**src/rtl/ads1118_scan_ctrl_if.sv**
```systemverilog
// ADS1118 scan controller bus: scan control, SPI pins and tagged conversion results.
interface ads1118_scan_ctrl_if;
  logic        en;
  logic [3:0]  ch_mask;
  logic        sclk;
  logic        mosi;
  logic        miso;
  logic        cs_n;
  logic [15:0] data;
  logic [1:0]  data_ch;
  logic        data_valid;
  logic        busy;
  logic        timeout_err;

  modport master (
    input  en, ch_mask, miso,
    output sclk, mosi, cs_n, data, data_ch, data_valid, busy, timeout_err
  );

  modport slave (
    output en, ch_mask, miso,
    input  sclk, mosi, cs_n, data, data_ch, data_valid, busy, timeout_err
  );
endinterface

```
**src/rtl/ads1118_scan_ctrl.sv**
```systemverilog
// ADS1118 round-robin scan controller: per-channel config write, DRDY wait, 16-bit SPI mode-1 frame,
// results tagged with the channel configured one frame earlier.
module ads1118_scan_ctrl #(
  parameter int unsigned CLK_DIV  = 50,
  parameter int unsigned NUM_CH   = 4,
  parameter int unsigned CS_GAP   = 64,
  parameter logic [15:0] CFG_BASE = 16'h82EB,
  parameter int unsigned DRDY_TO  = 1000000
) (
  input  logic                clk,
  input  logic                rst,
  ads1118_scan_ctrl_if.master bus
);

  typedef enum logic [2:0] {IDLE, GAP, WAIT_DRDY, SHIFT, HOLD} state_t;

  localparam int unsigned MAX_LIM = (DRDY_TO > CS_GAP)
                                    ? ((DRDY_TO > CLK_DIV) ? DRDY_TO : CLK_DIV)
                                    : ((CS_GAP > CLK_DIV) ? CS_GAP : CLK_DIV);
  localparam int unsigned CW = $clog2(MAX_LIM + 1);
  localparam logic [CW-1:0] GAP_LAST = CW'(CS_GAP - 1);
  localparam logic [CW-1:0] DIV_LAST = CW'(CLK_DIV - 1);
  localparam logic [CW-1:0] TO_LIM   = CW'(DRDY_TO);
  localparam logic [3:0]    VMASK    = 4'((32'd1 << NUM_CH) - 32'd1);
  localparam logic [1:0]    LAST_CH  = 2'(NUM_CH - 1);

  state_t        state_q, state_d;
  logic [CW-1:0] cnt_q, cnt_d;
  logic [3:0]    bit_q, bit_d;
  logic [15:0]   cfg_q, cfg_d;
  logic [15:0]   shift_q, shift_d;
  logic [1:0]    ch_q, ch_d;
  logic [1:0]    ch_ptr_q, ch_ptr_d;
  logic [1:0]    prev_ch_q, prev_ch_d;
  logic          prev_valid_q, prev_valid_d;
  logic          sclk_q, sclk_d;
  logic          mosi_q, mosi_d;
  logic          cs_n_q, cs_n_d;
  logic          busy_q, busy_d;
  logic [15:0]   data_q, data_d;
  logic [1:0]    data_ch_q, data_ch_d;
  logic          data_valid_q, data_valid_d;
  logic          timeout_q, timeout_d;
  logic          miso_s1, miso_s2;
  logic [3:0]    eff_mask;
  logic [1:0]    nxt_ch;

  // First enabled channel at or above the pointer, otherwise wrap to the lowest enabled one.
  function automatic logic [1:0] pick_ch(input logic [3:0] m, input logic [1:0] from);
    logic [1:0] sel;
    logic       hit;
    sel = '0;
    hit = 1'b0;
    for (int unsigned k = 0; k < 4; k++) begin
      if (!hit && m[k[1:0]] && (k >= 32'(from))) begin
        sel = k[1:0];
        hit = 1'b1;
      end
    end
    for (int unsigned k = 0; k < 4; k++) begin
      if (!hit && m[k[1:0]]) begin
        sel = k[1:0];
        hit = 1'b1;
      end
    end
    return sel;
  endfunction

  assign eff_mask = bus.ch_mask & VMASK;
  assign nxt_ch   = pick_ch(eff_mask, ch_ptr_q);

  always_ff @(posedge clk or posedge rst) begin
    if (rst) begin
      miso_s1 <= 1'b1;
      miso_s2 <= 1'b1;
    end else begin
      miso_s1 <= bus.miso;
      miso_s2 <= miso_s1;
    end
  end

  always_ff @(posedge clk or posedge rst) begin
    if (rst) begin
      state_q      <= IDLE;
      cnt_q        <= '0;
      bit_q        <= '0;
      cfg_q        <= '0;
      shift_q      <= '0;
      ch_q         <= '0;
      ch_ptr_q     <= '0;
      prev_ch_q    <= '0;
      prev_valid_q <= 1'b0;
      sclk_q       <= 1'b0;
      mosi_q       <= 1'b0;
      cs_n_q       <= 1'b1;
      busy_q       <= 1'b0;
      data_q       <= '0;
      data_ch_q    <= '0;
      data_valid_q <= 1'b0;
      timeout_q    <= 1'b0;
    end else begin
      state_q      <= state_d;
      cnt_q        <= cnt_d;
      bit_q        <= bit_d;
      cfg_q        <= cfg_d;
      shift_q      <= shift_d;
      ch_q         <= ch_d;
      ch_ptr_q     <= ch_ptr_d;
      prev_ch_q    <= prev_ch_d;
      prev_valid_q <= prev_valid_d;
      sclk_q       <= sclk_d;
      mosi_q       <= mosi_d;
      cs_n_q       <= cs_n_d;
      busy_q       <= busy_d;
      data_q       <= data_d;
      data_ch_q    <= data_ch_d;
      data_valid_q <= data_valid_d;
      timeout_q    <= timeout_d;
    end
  end

  always_comb begin
    state_d      = state_q;
    cnt_d        = cnt_q;
    bit_d        = bit_q;
    cfg_d        = cfg_q;
    shift_d      = shift_q;
    ch_d         = ch_q;
    ch_ptr_d     = ch_ptr_q;
    prev_ch_d    = prev_ch_q;
    prev_valid_d = prev_valid_q;
    sclk_d       = sclk_q;
    mosi_d       = mosi_q;
    cs_n_d       = cs_n_q;
    busy_d       = busy_q;
    data_d       = data_q;
    data_ch_d    = data_ch_q;
    data_valid_d = 1'b0;
    timeout_d    = 1'b0;

    case (state_q)
      IDLE: begin
        if (bus.en && (eff_mask != '0)) begin
          state_d = GAP;
          cnt_d   = '0;
        end
      end

      GAP: begin
        if (cnt_q >= GAP_LAST) begin
          if (!bus.en || (eff_mask == '0)) begin
            state_d      = IDLE;
            prev_valid_d = 1'b0;
          end else begin
            ch_d    = nxt_ch;
            cfg_d   = CFG_BASE | {1'b0, 3'(3'b100 + {1'b0, nxt_ch}), 12'h000};
            cs_n_d  = 1'b0;
            busy_d  = 1'b1;
            cnt_d   = '0;
            state_d = WAIT_DRDY;
          end
        end else begin
          cnt_d = cnt_q + CW'(1);
        end
      end

      WAIT_DRDY: begin
        if (!miso_s2) begin
          state_d = SHIFT;
          cnt_d   = '0;
          bit_d   = '0;
          sclk_d  = 1'b0;
          mosi_d  = cfg_q[15];
        end else if (cnt_q >= TO_LIM) begin
          // ch_ptr is untouched, so the next GAP selects the same channel again.
          timeout_d    = 1'b1;
          cs_n_d       = 1'b1;
          busy_d       = 1'b0;
          prev_valid_d = 1'b0;
          cnt_d        = '0;
          state_d      = GAP;
        end else begin
          cnt_d = cnt_q + CW'(1);
        end
      end

      SHIFT: begin
        if (cnt_q == DIV_LAST) begin
          cnt_d = '0;
          if (!sclk_q) begin
            sclk_d = 1'b1;
            mosi_d = cfg_q[4'd15 - bit_q];
          end else begin
            sclk_d  = 1'b0;
            shift_d = {shift_q[14:0], miso_s2};
            bit_d   = bit_q + 4'd1;
            if (bit_q == 4'd15) begin
              state_d = HOLD;
            end
          end
        end else begin
          cnt_d = cnt_q + CW'(1);
        end
      end

      HOLD: begin
        if (cnt_q >= DIV_LAST) begin
          cs_n_d  = 1'b1;
          busy_d  = 1'b0;
          mosi_d  = 1'b0;
          cnt_d   = '0;
          state_d = GAP;
          // Bits just read belong to the conversion configured in the previous frame.
          if (prev_valid_q) begin
            data_d       = shift_q;
            data_ch_d    = prev_ch_q;
            data_valid_d = 1'b1;
          end
          prev_ch_d    = ch_q;
          prev_valid_d = 1'b1;
          ch_ptr_d     = (ch_q >= LAST_CH) ? '0 : ch_q + 2'd1;
        end else begin
          cnt_d = cnt_q + CW'(1);
        end
      end

      default: state_d = IDLE;
    endcase
  end

  assign bus.sclk        = sclk_q;
  assign bus.mosi        = mosi_q;
  assign bus.cs_n        = cs_n_q;
  assign bus.busy        = busy_q;
  assign bus.data        = data_q;
  assign bus.data_ch     = data_ch_q;
  assign bus.data_valid  = data_valid_q;
  assign bus.timeout_err = timeout_q;

endmodule
```
**src/flat_wrapper.sv**
```systemverilog
// flat-port wrapper written by rule: the top's interface ports become plain ports
module ads1118_scan_ctrl_flat 
#(
  parameter int unsigned CLK_DIV  = 50,
  parameter int unsigned NUM_CH   = 4,
  parameter int unsigned CS_GAP   = 64,
  parameter logic [15:0] CFG_BASE = 16'h82EB,
  parameter int unsigned DRDY_TO  = 1000000
)
  (clk, rst, bus_en, bus_ch_mask, bus_miso, bus_sclk, bus_mosi, bus_cs_n, bus_data, bus_data_ch, bus_data_valid, bus_busy, bus_timeout_err);
  ads1118_scan_ctrl_if bus_i ();
  input  logic clk;
  input  logic rst;
  input wire logic [$bits(bus_i.en)-1:0] bus_en;
  input wire logic [$bits(bus_i.ch_mask)-1:0] bus_ch_mask;
  input wire logic [$bits(bus_i.miso)-1:0] bus_miso;
  output wire logic [$bits(bus_i.sclk)-1:0] bus_sclk;
  output wire logic [$bits(bus_i.mosi)-1:0] bus_mosi;
  output wire logic [$bits(bus_i.cs_n)-1:0] bus_cs_n;
  output wire logic [$bits(bus_i.data)-1:0] bus_data;
  output wire logic [$bits(bus_i.data_ch)-1:0] bus_data_ch;
  output wire logic [$bits(bus_i.data_valid)-1:0] bus_data_valid;
  output wire logic [$bits(bus_i.busy)-1:0] bus_busy;
  output wire logic [$bits(bus_i.timeout_err)-1:0] bus_timeout_err;
  assign bus_i.en = bus_en;
  assign bus_i.ch_mask = bus_ch_mask;
  assign bus_i.miso = bus_miso;
  assign bus_sclk = bus_i.sclk;
  assign bus_mosi = bus_i.mosi;
  assign bus_cs_n = bus_i.cs_n;
  assign bus_data = bus_i.data;
  assign bus_data_ch = bus_i.data_ch;
  assign bus_data_valid = bus_i.data_valid;
  assign bus_busy = bus_i.busy;
  assign bus_timeout_err = bus_i.timeout_err;
  ads1118_scan_ctrl #(.CLK_DIV(CLK_DIV), .NUM_CH(NUM_CH), .CS_GAP(CS_GAP), .CFG_BASE(CFG_BASE), .DRDY_TO(DRDY_TO)) u_core (.clk(clk), .rst(rst), .bus(bus_i));
endmodule
```
**config.mk**
```make
export PLATFORM = ihp-sg13g2
export DESIGN_NAME = ads1118_scan_ctrl_flat
export DESIGN_NICKNAME = d
export VERILOG_FILES = /design/src/rtl/ads1118_scan_ctrl_if.sv /design/src/rtl/ads1118_scan_ctrl.sv /design/src/flat_wrapper.sv
export SDC_FILE = /design/constraint.sdc
export NUM_CORES = 1
export LEC_CHECK = 0
export BUFFER_PORTS_ARGS = -buffer_cell sg13g2_buf_2
export CAP_MARGIN = 10
export CORE_ASPECT_RATIO = 2
export CORE_MARGIN = 20
export CORE_UTILIZATION = 35
export DETAILED_ROUTE_END_ITERATION = 6
export GPL_TIMING_DRIVEN = 1
export PLACE_DENSITY = 0.61
export SYNTH_ARGS = -nofsm -noshare
export SYNTH_HDL_FRONTEND = slang
export SYNTH_SLANG_ARGS = --single-unit
```
**constraint.sdc**
```tcl
create_clock -name clk -period 4.6 [get_ports clk]
set_clock_uncertainty 0.05 [all_clocks]
set_input_delay 0.23 -clock clk [delete_from_list [all_inputs] [get_ports clk]]
set_output_delay 0.23 -clock clk [all_outputs]
set_load 0.02 [all_outputs]
```
==> flow_metrics.env, run 1 <==
export IMPL_critPathCaptureType="register"
export IMPL_cts_tree="done"
export IMPL_cp_depth=7
export IMPL_cts_sinks=77
export IMPL_antenna_found_initial=0
export IMPL_dp_final_hpwl_mm=9.54
export IMPL_path_clk_slew_ps=30
export IMPL_fmax_mhz=525
export IMPL_worst_r2r_path_depth=7
export IMPL_crit_required_ps=4730
export IMPL_cts_buffers=17
export IMPL_core_area_mm2=0.0191
export IMPL_grt_overflow=0
export IMPL_post_route_min_period_ps=1900
export IMPL_crit_buf_inv=2
export IMPL_cap_violations=0
export IMPL_synthCells=373
export IMPL_start_kind="register"
export IMPL_die_area_mm2=0.0333
export IMPL_fill_cells=1142
export IMPL_route_detailed_drc=0
export IMPL_ys_seq_area_share_pct=54.4
export IMPL_status="complete, but fails checks"
export IMPL_post_place_ws_ps=2700
export IMPL_power_density_mw_per_mm2=250
export IMPL_layout_nets=445
export IMPL_cts_max_path_buffers=2
export IMPL_critPathMaxStageDelay_ps=260
export IMPL_finalSetupTns_ps=0
export IMPL_die_h_um=239
export IMPL_syn_nets=381
export IMPL_htree_levels=4
export IMPL_slew_violations=0
export IMPL_cts_setup_buffers=0
export IMPL_firstDrtPassIters=4
export IMPL_grt_pass1_wl_mm=19.4
export IMPL_antenna_cells=0
export IMPL_grt_max_degree=17
export IMPL_violations="max-fanout violations"
export IMPL_numPortBuffers=31
export IMPL_rows=51
export IMPL_ctsHoldBuffers=1
export IMPL_slowest_stage="and3_1"
export IMPL_final_hold_violation_count=0
export IMPL_avgSynthCellArea_um2=18.6
export IMPL_wire_per_inst_um=28.2
export IMPL_power_w=0.00201
export IMPL_die_width_um=140
export IMPL_synth_cell_type_count=32
export IMPL_ys_ff_latch=77
export IMPL_start_util_pct=36.4
export IMPL_leakage_nw=738
export IMPL_min_period_over_period_pct=41.4
export IMPL_clock_latency_ps=300
export IMPL_grt_usage_pct=5.33
export IMPL_crit_fanout=8
export IMPL_root_buffer="buf_8"
export IMPL_first_iter_violations=227
export IMPL_syn2layout_area_growth_pct=16.2
export IMPL_yosysWarnings=1
export IMPL_vias=2957
export IMPL_gp_congestion=0.478
export IMPL_netlist_area_mm2=0.00693
export IMPL_tap_cells=0
export IMPL_relSlewSlack_pct=83.8
export IMPL_grt_pass1_vias=2853
export IMPL_viasPerCell=6.75
export IMPL_finalSetupViolCount=0
export IMPL_drive_gt1_share_pct=11.9
export IMPL_cts_repair_resized=0
export IMPL_io_pins=32
export IMPL_min_path_type="in2async"
export IMPL_path_cells="or4_1 > nor4_1 > and3_1 > and3_1 > buf_1 > buf_1 > mux2_1"
export IMPL_wl_mm=12.3
export IMPL_ant_nets=0
export IMPL_critPathKind="reg2reg"
export IMPL_arrival_ps=2030
export IMPL_drv_fanout=1
export IMPL_fin_ws_ps=2700
export IMPL_rsz0062_at_grt="no"
export IMPL_crit_family="simple AND/OR/NAND/NOR gates"
export IMPL_tightestPinTransition_ps=407
export IMPL_ir_worst_vdd_mv=1.61
## registers in the layout (all words and copies together) (netlist names)
name                    cells
u_core.cnt_q               20
u_core.bus.data            16
u_core.shift_q             16
u_core.bit_q                4
u_core.state_q              3
u_core.bus.data_ch          2
u_core.cfg_q                2
u_core.ch_ptr_q             2
u_core.prev_ch_q            2
u_core.bus.busy             1
u_core.bus.cs_n             1
u_core.bus.data_valid       1
u_core.bus.mosi             1
u_core.bus.sclk             1
u_core.bus.timeout_err      1
u_core.ch_q                 1
u_core.miso_s1              1
u_core.miso_s2              1
u_core.prev_valid_q         1
## synthesized netlist by cell type (all sizes together)
| cell | number | area, um2 |
|---|---|---|
| nand3b | 3 | 38.1 |
| or2 | 8 | 74.4 |
| nand2 | 26 | 189 |
| nand4 | 9 | 98.0 |
| and2 | 12 | 109 |
| xnor2 | 1 | 14.5 |
| a22oi | 6 | 65.1 |
| mux2 | 45 | 816 |
| a21o | 17 | 216 |
| buf | 15 | 143 |
| nand2b | 6 | 54.4 |
| nor4 | 10 | 120 |
| o21ai | 25 | 227 |
| nor3 | 9 | 81.6 |
| dfrbpq | 77 | 3770 |
| and3 | 4 | 50.8 |
| or3 | 2 | 25.4 |
| and4 | 3 | 43.5 |
| inv | 23 | 125 |
| nor2 | 19 | 138 |
| nand3 | 12 | 109 |
| a221oi | 2 | 29.0 |
| xor2 | 2 | 29.0 |
| or4 | 5 | 72.6 |
| a21oi | 30 | 272 |
| nor2b | 2 | 18.1 |
## power by group
group          switching [W]  internal (W)
sequential         0.0000252      0.000967
combinational       0.000187     0.0000989
clock               0.000212      0.000522
## path summary, 6_finish.rpt
| check | endpoint | slack (ps) | startpoint |
|---|---|---|---|
| max reg2reg | u_core.shift_q[6] | 2700 | u_core.cnt_q[16] |
| min in group clk | u_core.miso_s2 | 140 | u_core.miso_s1 |
| min reg2reg | u_core.miso_s2 | 140 | u_core.miso_s1 |
| min | u_core.bit_q[1] | 110 | rst |
| max | u_core.shift_q[6] | 2700 | u_core.cnt_q[16] |
| max in group asynchronous | u_core.cnt_q[1] | 3600 | rst |
## layer usage
layer / vias to the layer above / routed length (um) / GRT usage, %
Metal1: 1526 / - / -
Metal2: 1347 / 7180 / 15.6
Metal3: 84 / 4590 / 6.75
Metal4: 0 / 570 / 0
Metal5: - / 0 / 0
## cell families after synthesis
family / synth area share, %
AND/OR/NAND/NOR: 17.6
buffers and inverters: 3.87
multiplexers: 11.8
flip-flops: 54.4
AO/OA/AOI/OAI: 11.7
XOR/XNOR: 0.628
## stage by stage
step	hold WS, ps	area [um2]	std cells	util, %
2_1_floorplan	134	6930	373	-
4_1_cts	95.1	8050	438	42.3
5_1_grt	105	8050	438	42.3
3_5_place_dp	134	7270	417	38.1
3_3_place_gp	135	7270	417	38.1
6_report	106	8050	438	42.3
## placed cells by master (no fill, tap or decap), types with 2 or more instances in the layout
| cell type | instances |
|---|---|
| nor4_1 | 9 |
| a21o_1 | 17 |
| and2_1 | 12 |
| nand2_1 | 26 |
| nand4_1 | 9 |
| mux2_1 | 45 |
| nand3_1 | 12 |
| nor2b_1 | 2 |
| or4_1 | 5 |
| dfrbpq_1 | 77 |
| or3_1 | 2 |
| nand2b_1 | 6 |
| and3_2 | 2 |
| xor2_1 | 2 |
| and3_1 | 2 |
| nor3_1 | 9 |
| a21oi_1 | 30 |
| o21ai_1 | 25 |
| and4_1 | 3 |
| buf_2 | 31 |
| buf_1 | 28 |
| buf_16 | 16 |
| or2_1 | 7 |
| inv_1 | 26 |
| a221oi_1 | 2 |
| a22oi_1 | 6 |
| nor2_1 | 19 |
| nand3b_1 | 3 |
## final cells by class
cell class	instances	area (um2)	share of cell area, %
multi-input cells	258	2890	35.9
clock inverters	3	16.3	0.203
clock buffers	17	749	9.30
repair buffers	60	501	6.22
inverters	23	125	1.55
flip-flops and latches	77	3770	46.8
Note: power is estimated with default switching activity, not from simulation.
==> run 2: changes to the inputs <==
- clock period: 4.6 -> 1.8 ns (I/O delays scaled with it)
==> run 2 against run 1 <==
  * The flow still finishes with violations (max-fanout violations)
  * Cell count is 3.7% higher
  * Global-route usage grew 0.24 points
  * Count of clock-buffer cells in the layout did not move
  * Fmax grew 17%
  * First-iteration DRC count down 4.8%
  * Core utilization up 0.78 points
  * Power rose to 2.6 times the previous value
  * Clock power grew to 2.6 times the previous value
  * Routed wire length increased by 5.1%
  * Sequential cell count unchanged
  * Non-clock buffer count increased by 16
==> flow_metrics.env, run 2 (same netlist as run 1, synthesis figures left out) <==
export IMPL_hp_start="bus_en"
export IMPL_drive_gt1_share_pct=13.0
export IMPL_dp_final_hpwl_mm=10.1
export IMPL_firstDrtPassIters=4
export IMPL_worst_r2r_path_depth=6
export IMPL_cts_max_path_buffers=2
export IMPL_critPathCaptureType="register"
export IMPL_final_hold_violation_count=0
export IMPL_slew_violations=0
export IMPL_layout_nets=461
export IMPL_path_clk_slew_ps=30
export IMPL_die_area_mm2=0.0333
export IMPL_crit_required_ps=1900
export IMPL_core_area_mm2=0.0191
export IMPL_crit_fanout=6
export IMPL_numPortBuffers=31
export IMPL_cts_tree="done"
export IMPL_layout_cells_most_common="dfrbpq_1"
export IMPL_place_area_mm2=0.00740
export IMPL_antenna_cells=0
export IMPL_critPathKind="reg2reg"
export IMPL_vias=3053
export IMPL_wl_metal3_mm=4.65
export IMPL_cap_violations=0
export IMPL_top_register="u_core.cnt_q"
export IMPL_root_buffer="buf_8"
export IMPL_status="complete, but fails checks"
export IMPL_mostFrequentLayoutCells="77 x dfrbpq_1, 45 x mux2_1, 37 x buf_1"
export IMPL_arrival_ps=1720
export IMPL_place_inst=431
export IMPL_finalSetupViolCount=0
export IMPL_largest_register_ffs=20
export IMPL_whs_ps=98.8
export IMPL_min_path_cells=4
export IMPL_grt_max_degree=17
export IMPL_io_pins=32
export IMPL_final_area_mm2=0.00820
export IMPL_grt_pass1_wl_mm=20.4
export IMPL_clock_latency_ps=300
export IMPL_cts_buffers=17
export IMPL_first_iter_violations=216
export IMPL_grt_usage_pct=5.57
export IMPL_gp_congestion=0.477
export IMPL_syn2layout_area_growth_pct=18.4
export IMPL_min_to="u_core.bus.cs_n"
export IMPL_violations="max-fanout violations"
export IMPL_htree_levels=4
export IMPL_viasPerCell=6.72
export IMPL_tightestPinTransition_ps=343
export IMPL_r2r_slack_ps=180
export IMPL_power_density_mw_per_mm2=635
export IMPL_fmax_mhz=616
export IMPL_layout_cells_non_filler=454
export IMPL_grt_pass1_vias=2945
export IMPL_regToRegStartpoint="u_core.cnt_q[13]"
export IMPL_wl_metal2_mm=7.70
export IMPL_drv_fanout=1
export IMPL_rsz0062_at_grt="no"
export IMPL_reg2reg_to="u_core.bit_q[3]"
export IMPL_route_detailed_drc=0
export IMPL_die_width_um=140
export IMPL_wire_per_inst_um=28.5
export IMPL_wl_mm=13.0
export IMPL_grt_overflow=0
export IMPL_ir_worst_vdd_mv=7.02
export IMPL_leakage_nw=725
export IMPL_rows=51
export IMPL_antenna_found_initial=0
export IMPL_start_kind="register"
export IMPL_ant_nets=0
export IMPL_die_h_um=239
export IMPL_cts_repair_resized=0
export IMPL_dr_wl_metal4_um=609
export IMPL_tap_cells=0
export IMPL_post_route_min_period_ps=1620
export IMPL_min_period_over_period_pct=90.2
export IMPL_start_util_pct=36.4
export IMPL_finalSetupTns_ps=0
export IMPL_relSlewSlack_pct=86.3
export IMPL_cts_sinks=77
export IMPL_min_path_type="in2reg"
[run 2: cell count changes in the layout (fill, tap and decap cells not counted)]
cell   previous run  this run
buf_8             1         2
buf_2            31        36
buf_1            28        37
buf_4             0         1
[run 2: what timing repair did]
| item | CTS | global route |
|---|---|---|
| setup buffers | 0 | 2 |
| endpoints found under the setup margin | 0 | 1 |
| endpoints found under the hold margin | 1 | 0 |
| hold buffers | 1 | 0 |
[run 2: layout make-up]
type                    instances  area (um2)
clock buffers                  17         749
clock inverters                 3        16.3
fillers                      1156       10900
inverters                      23         125
multi-input cells             258        2890
flip-flops and latches         77        3770
repair buffers                 76         650
[run 2: metrics by stage]
stage | power, W | setup WS, ps | util [%]
after floorplan | 0.00307 | 114 | -
after global placement | 0.00333 | 87.1 | 38.8
after detailed placement | 0.00334 | 107 | 38.8
after CTS | 0.00524 | 114 | 42.9
after global routing | 0.00540 | 62.3 | 43.0
final | 0.00521 | 177 | 43.0
[run 2: power breakdown]
| part | switching [W] | internal (W) |
|---|---|---|
| clock | 0.000542 | 0.00133 |
| combinational | 0.000496 | 0.000290 |
| sequential | 0.0000732 | 0.00247 |
[run 2: how the worst max path moves through the flow]
stage / startpoint / endpoint / slack (ps)
after CTS: u_core.cnt_q[13] / u_core.cnt_q[18] / 110
after global placement: u_core.cnt_q[13] / u_core.cnt_q[9] / 90
after detailed placement: u_core.cnt_q[13] / u_core.cnt_q[18] / 110
after global routing: u_core.cnt_q[13] / u_core.bit_q[3] / 60
after floorplan: rst / u_core.bit_q[0] / 110
final: u_core.cnt_q[13] / u_core.bit_q[3] / 180
[run 2: metal layers]
layer   part of all wire, %  track usage [%]  vias up
Metal2                   59             16.6     1394
Metal4                  4.7            0.220        0
Metal3                   36             6.67      105
Metal5                    0                0        -
Metal1                    -                -     1554
[run 2: worst max-delay path: stages (launching register included)]
cell and delay (ps):
dfrbpq_1 220, or2_1 130, nor4_1 280, and3_1 310, and3_2 200, nand4_1 120
a221oi_1 170
==> run 3: changes to the inputs <==
- ABC_AREA: not set -> 1
- PLACE_DENSITY: 0.61 -> 0.62
==> run 3 against run 2 <==
  * The run still ends with max-fanout violations unresolved
  * Routed wire length is 9.0% lower
  * Clock power hardly changed
  * Power is 1.2% higher
  * Synthesized area is 3.3% lower
  * Register-to-register slack hardly changed
  * Sequential share of layout area is 1.1 points higher
  * First-iteration DRC count is 35% lower
  * Cell count is 15% higher
  * Non-clock buffer count is 6 lower
  * Global-route usage is 0.21 points lower
  * Critical path type unchanged
  * Critical endpoint is now u_core.bus.data[2]
  * Largest cell class unchanged
==> flow_metrics.env, run 3 <==
export IMPL_avgSynthCellArea_um2=15.2
export IMPL_die_h_um=236
export IMPL_wl_mm=11.8
export IMPL_die_width_um=138
export IMPL_layout_nets=530
export IMPL_tightestPinTransition_ps=244
export IMPL_io_pins=32
export IMPL_leakage_nw=721
export IMPL_route_detailed_drc=0
export IMPL_synthTopCellsByArea="dfrbpq_1 56%, nand2_1 9.6%, a21oi_1 5.8%"
export IMPL_grt_max_degree=17
export IMPL_fill_cells=1140
export IMPL_largest_register_ffs=20
export IMPL_start_util_pct=35.7
export IMPL_syn2layout_area_growth_pct=19.6
export IMPL_ant_nets=0
export IMPL_arrival_ps=1740
export IMPL_yosys_top_cells_count="89 x nand2_1, 77 x dfrbpq_1, 65 x inv_1"
export IMPL_drive_gt1_share_pct=13.6
export IMPL_status="complete, but fails checks"
export IMPL_synth_cell_type_count=26
export IMPL_fin_ws_ps=188
export IMPL_regToRegStartpoint="u_core.cnt_q[11]"
export IMPL_crit_required_ps=1920
export IMPL_crit_buf_inv=3
export IMPL_fmax_mhz=620
export IMPL_ys_seq_area_share_pct=56.3
export IMPL_cts_repair_resized=0
export IMPL_min_period_over_period_pct=89.6
export IMPL_slew_violations=0
export IMPL_rsz0062_at_grt="no"
export IMPL_post_route_min_period_ps=1610
export IMPL_grt_overflow=0
export IMPL_firstDrtPassIters=4
export IMPL_top_register="u_core.cnt_q"
export IMPL_yosysTopAreaCellShare_pct=56.3
export IMPL_start_kind="register"
export IMPL_yosysWarnings=1
export IMPL_relSlewSlack_pct=90.3
export IMPL_mostFrequentLayoutCells="89 x nand2_1, 77 x dfrbpq_1, 68 x inv_1"
export IMPL_cpMostUsedCell="nor2_1"
export IMPL_yosys_area_top_type="dfrbpq_1"
export IMPL_grt_pass1_vias=2993
export IMPL_synth_simple_area_share_pct=23.5
export IMPL_ir_worst_vdd_mv=5.66
export IMPL_crit_path_start="u_core.cnt_q[11]"
export IMPL_cts_sinks=77
export IMPL_tap_cells=0
export IMPL_critPathKind="reg2reg"
export IMPL_synth_comb_area_leader="simple AND/OR/NAND/NOR gates"
export IMPL_ys_flop_type="dfrbpq_1"
export IMPL_critPathCaptureType="register"
export IMPL_syn_nets=450
export IMPL_multi_input_area_mm2=0.00247
export IMPL_vias=3096
export IMPL_core_area_mm2=0.0188
export IMPL_antenna_cells=0
export IMPL_cts_max_path_buffers=2
export IMPL_first_iter_violations=141
export IMPL_die_area_mm2=0.0325
export IMPL_critPathMaxStageDelay_ps=190
export IMPL_antenna_found_initial=0
export IMPL_grt_pass1_wl_mm=19.2
export IMPL_gp_congestion=0.526
export IMPL_synth_most_common_cell="nand2_1"
export IMPL_root_buffer="buf_8"
export IMPL_final_hold_violation_count=0
export IMPL_dp_final_hpwl_mm=9.40
export IMPL_ys_ff_latch=77
export IMPL_power_density_mw_per_mm2=657
export IMPL_wire_per_inst_um=22.5
export IMPL_finalSetupViolCount=0
export IMPL_drv_fanout=1
export IMPL_crit_family="simple AND/OR/NAND/NOR gates"
export IMPL_min_path_type="in2async"
export IMPL_rows=51
export IMPL_synthCells=442
export IMPL_finalSetupTns_ps=0
export IMPL_viasPerCell=5.92
export IMPL_synth_compound_area_share_pct=12.6
export IMPL_path_clk_slew_ps=30
export IMPL_netlist_area_mm2=0.00670
export IMPL_htree_levels=4
export IMPL_crit_fanout=8
export IMPL_clock_latency_ps=300
export IMPL_slowest_stage="dfrbpq_1"
export IMPL_grt_usage_pct=5.36
export IMPL_numPortBuffers=31
export IMPL_post_place_ws_ps=175
export IMPL_synthMuxAreaShare_pct=0.541
export IMPL_cap_violations=0
export IMPL_layout_cells_most_common="nand2_1"
export IMPL_cts_buffers=17
export IMPL_violations="max-fanout violations"
export IMPL_synth_xor_area_share_pct=0.217
export IMPL_ff_latch_area_mm2=0.00377
export IMPL_cts_tree="done"
export IMPL_path_cells="nor2_1 > nand3_1 > nor3_2 > nand2_1 > nor2b_1 > nor2_2 > inv_2 > nor2_1 > buf_2 > buf_1 > nor2_1 > a21oi_1"
[run 3: routing by layer]
| metal | routed length, um | vias to the layer above | global-route usage (%) | part of all wire (%) |
|---|---|---|---|---|
| Metal2 | 7260 | 1381 | 16.3 | 62 |
| Metal1 | - | 1648 | - | - |
| Metal5 | 0 | - | 0 | 0 |
| Metal4 | 490 | 0 | 0.308 | 4.2 |
| Metal3 | 4050 | 67 | 6.26 | 34 |
[run 3: where the power goes]
group	internal (W)	switching, W
registers	0.00254	0.0000913
clock network	0.00133	0.000549
logic	0.000268	0.000486
[run 3: through the flow]
| stage | power, W | std cells | hold WS (ps) | util, % | instance area [um2] |
|---|---|---|---|---|---|
| after floorplan | 0.00314 | 442 | 90.8 | - | 6700 |
| after global placement | 0.00338 | 498 | 136 | 38.2 | 7190 |
| after CTS | 0.00529 | 521 | 34.4 | 42.6 | 8000 |
| final | 0.00527 | 523 | 47.9 | 42.7 | 8020 |
| after global routing | 0.00546 | 523 | 51.9 | 42.7 | 8020 |
| after detailed placement | 0.00340 | 498 | 141 | 38.2 | 7190 |
[run 3: worst register-to-register path, stage by stage (launching register included)]
cell and delay [ps]:
dfrbpq_1 190, nor2_1 100, nand3_1 140, nor3_2 150, nand2_1 70, nor2b_1 160, nor2_2 110, inv_2 90
nor2_1 60, buf_2 120, buf_1 140, nor2_1 80, a21oi_1 40
[run 3: timing repair]
item,4_1_cts,5_1_grt
setup buffers,0,2
hold endpoints to repair,3,0
endpoints found under the setup margin,0,1
hold buffers,3,0
[run 3: cell families (layout without fill, tap and decap cells)]
kind of cell | after synthesis | after routing
simple gates | 194 | 194
compound gates | 90 | 90
buf+inv | 78 | 159
flops | 77 | 77
mux | 2 | 2
xor+xnor | 1 | 1
[run 3: final timing paths]
kind | end | slack, ps | cells past startpoint
worst max-delay path | u_core.bus.data[2] | 190 | 12
worst min-delay path | u_core.bus.timeout_err | 50 | 2
worst max register to register | u_core.bus.data[2] | 190 | 12
worst min register to register | u_core.miso_s2 | 150 | 0
max in group asynchronous | u_core.bus.data_ch[0] | 1040 | 5
min in group clk | u_core.ch_q[0] | 50 | 4
[run 3: layout make-up]
cell class                      count  area share (%)
Sequential cell                    77            47.1
Multi-Input combinational cell    287            30.8
Clock buffer                       17            9.35
Timing Repair Buffer               70            7.83
Inverter                           69            4.78
Clock inverter                      3           0.204
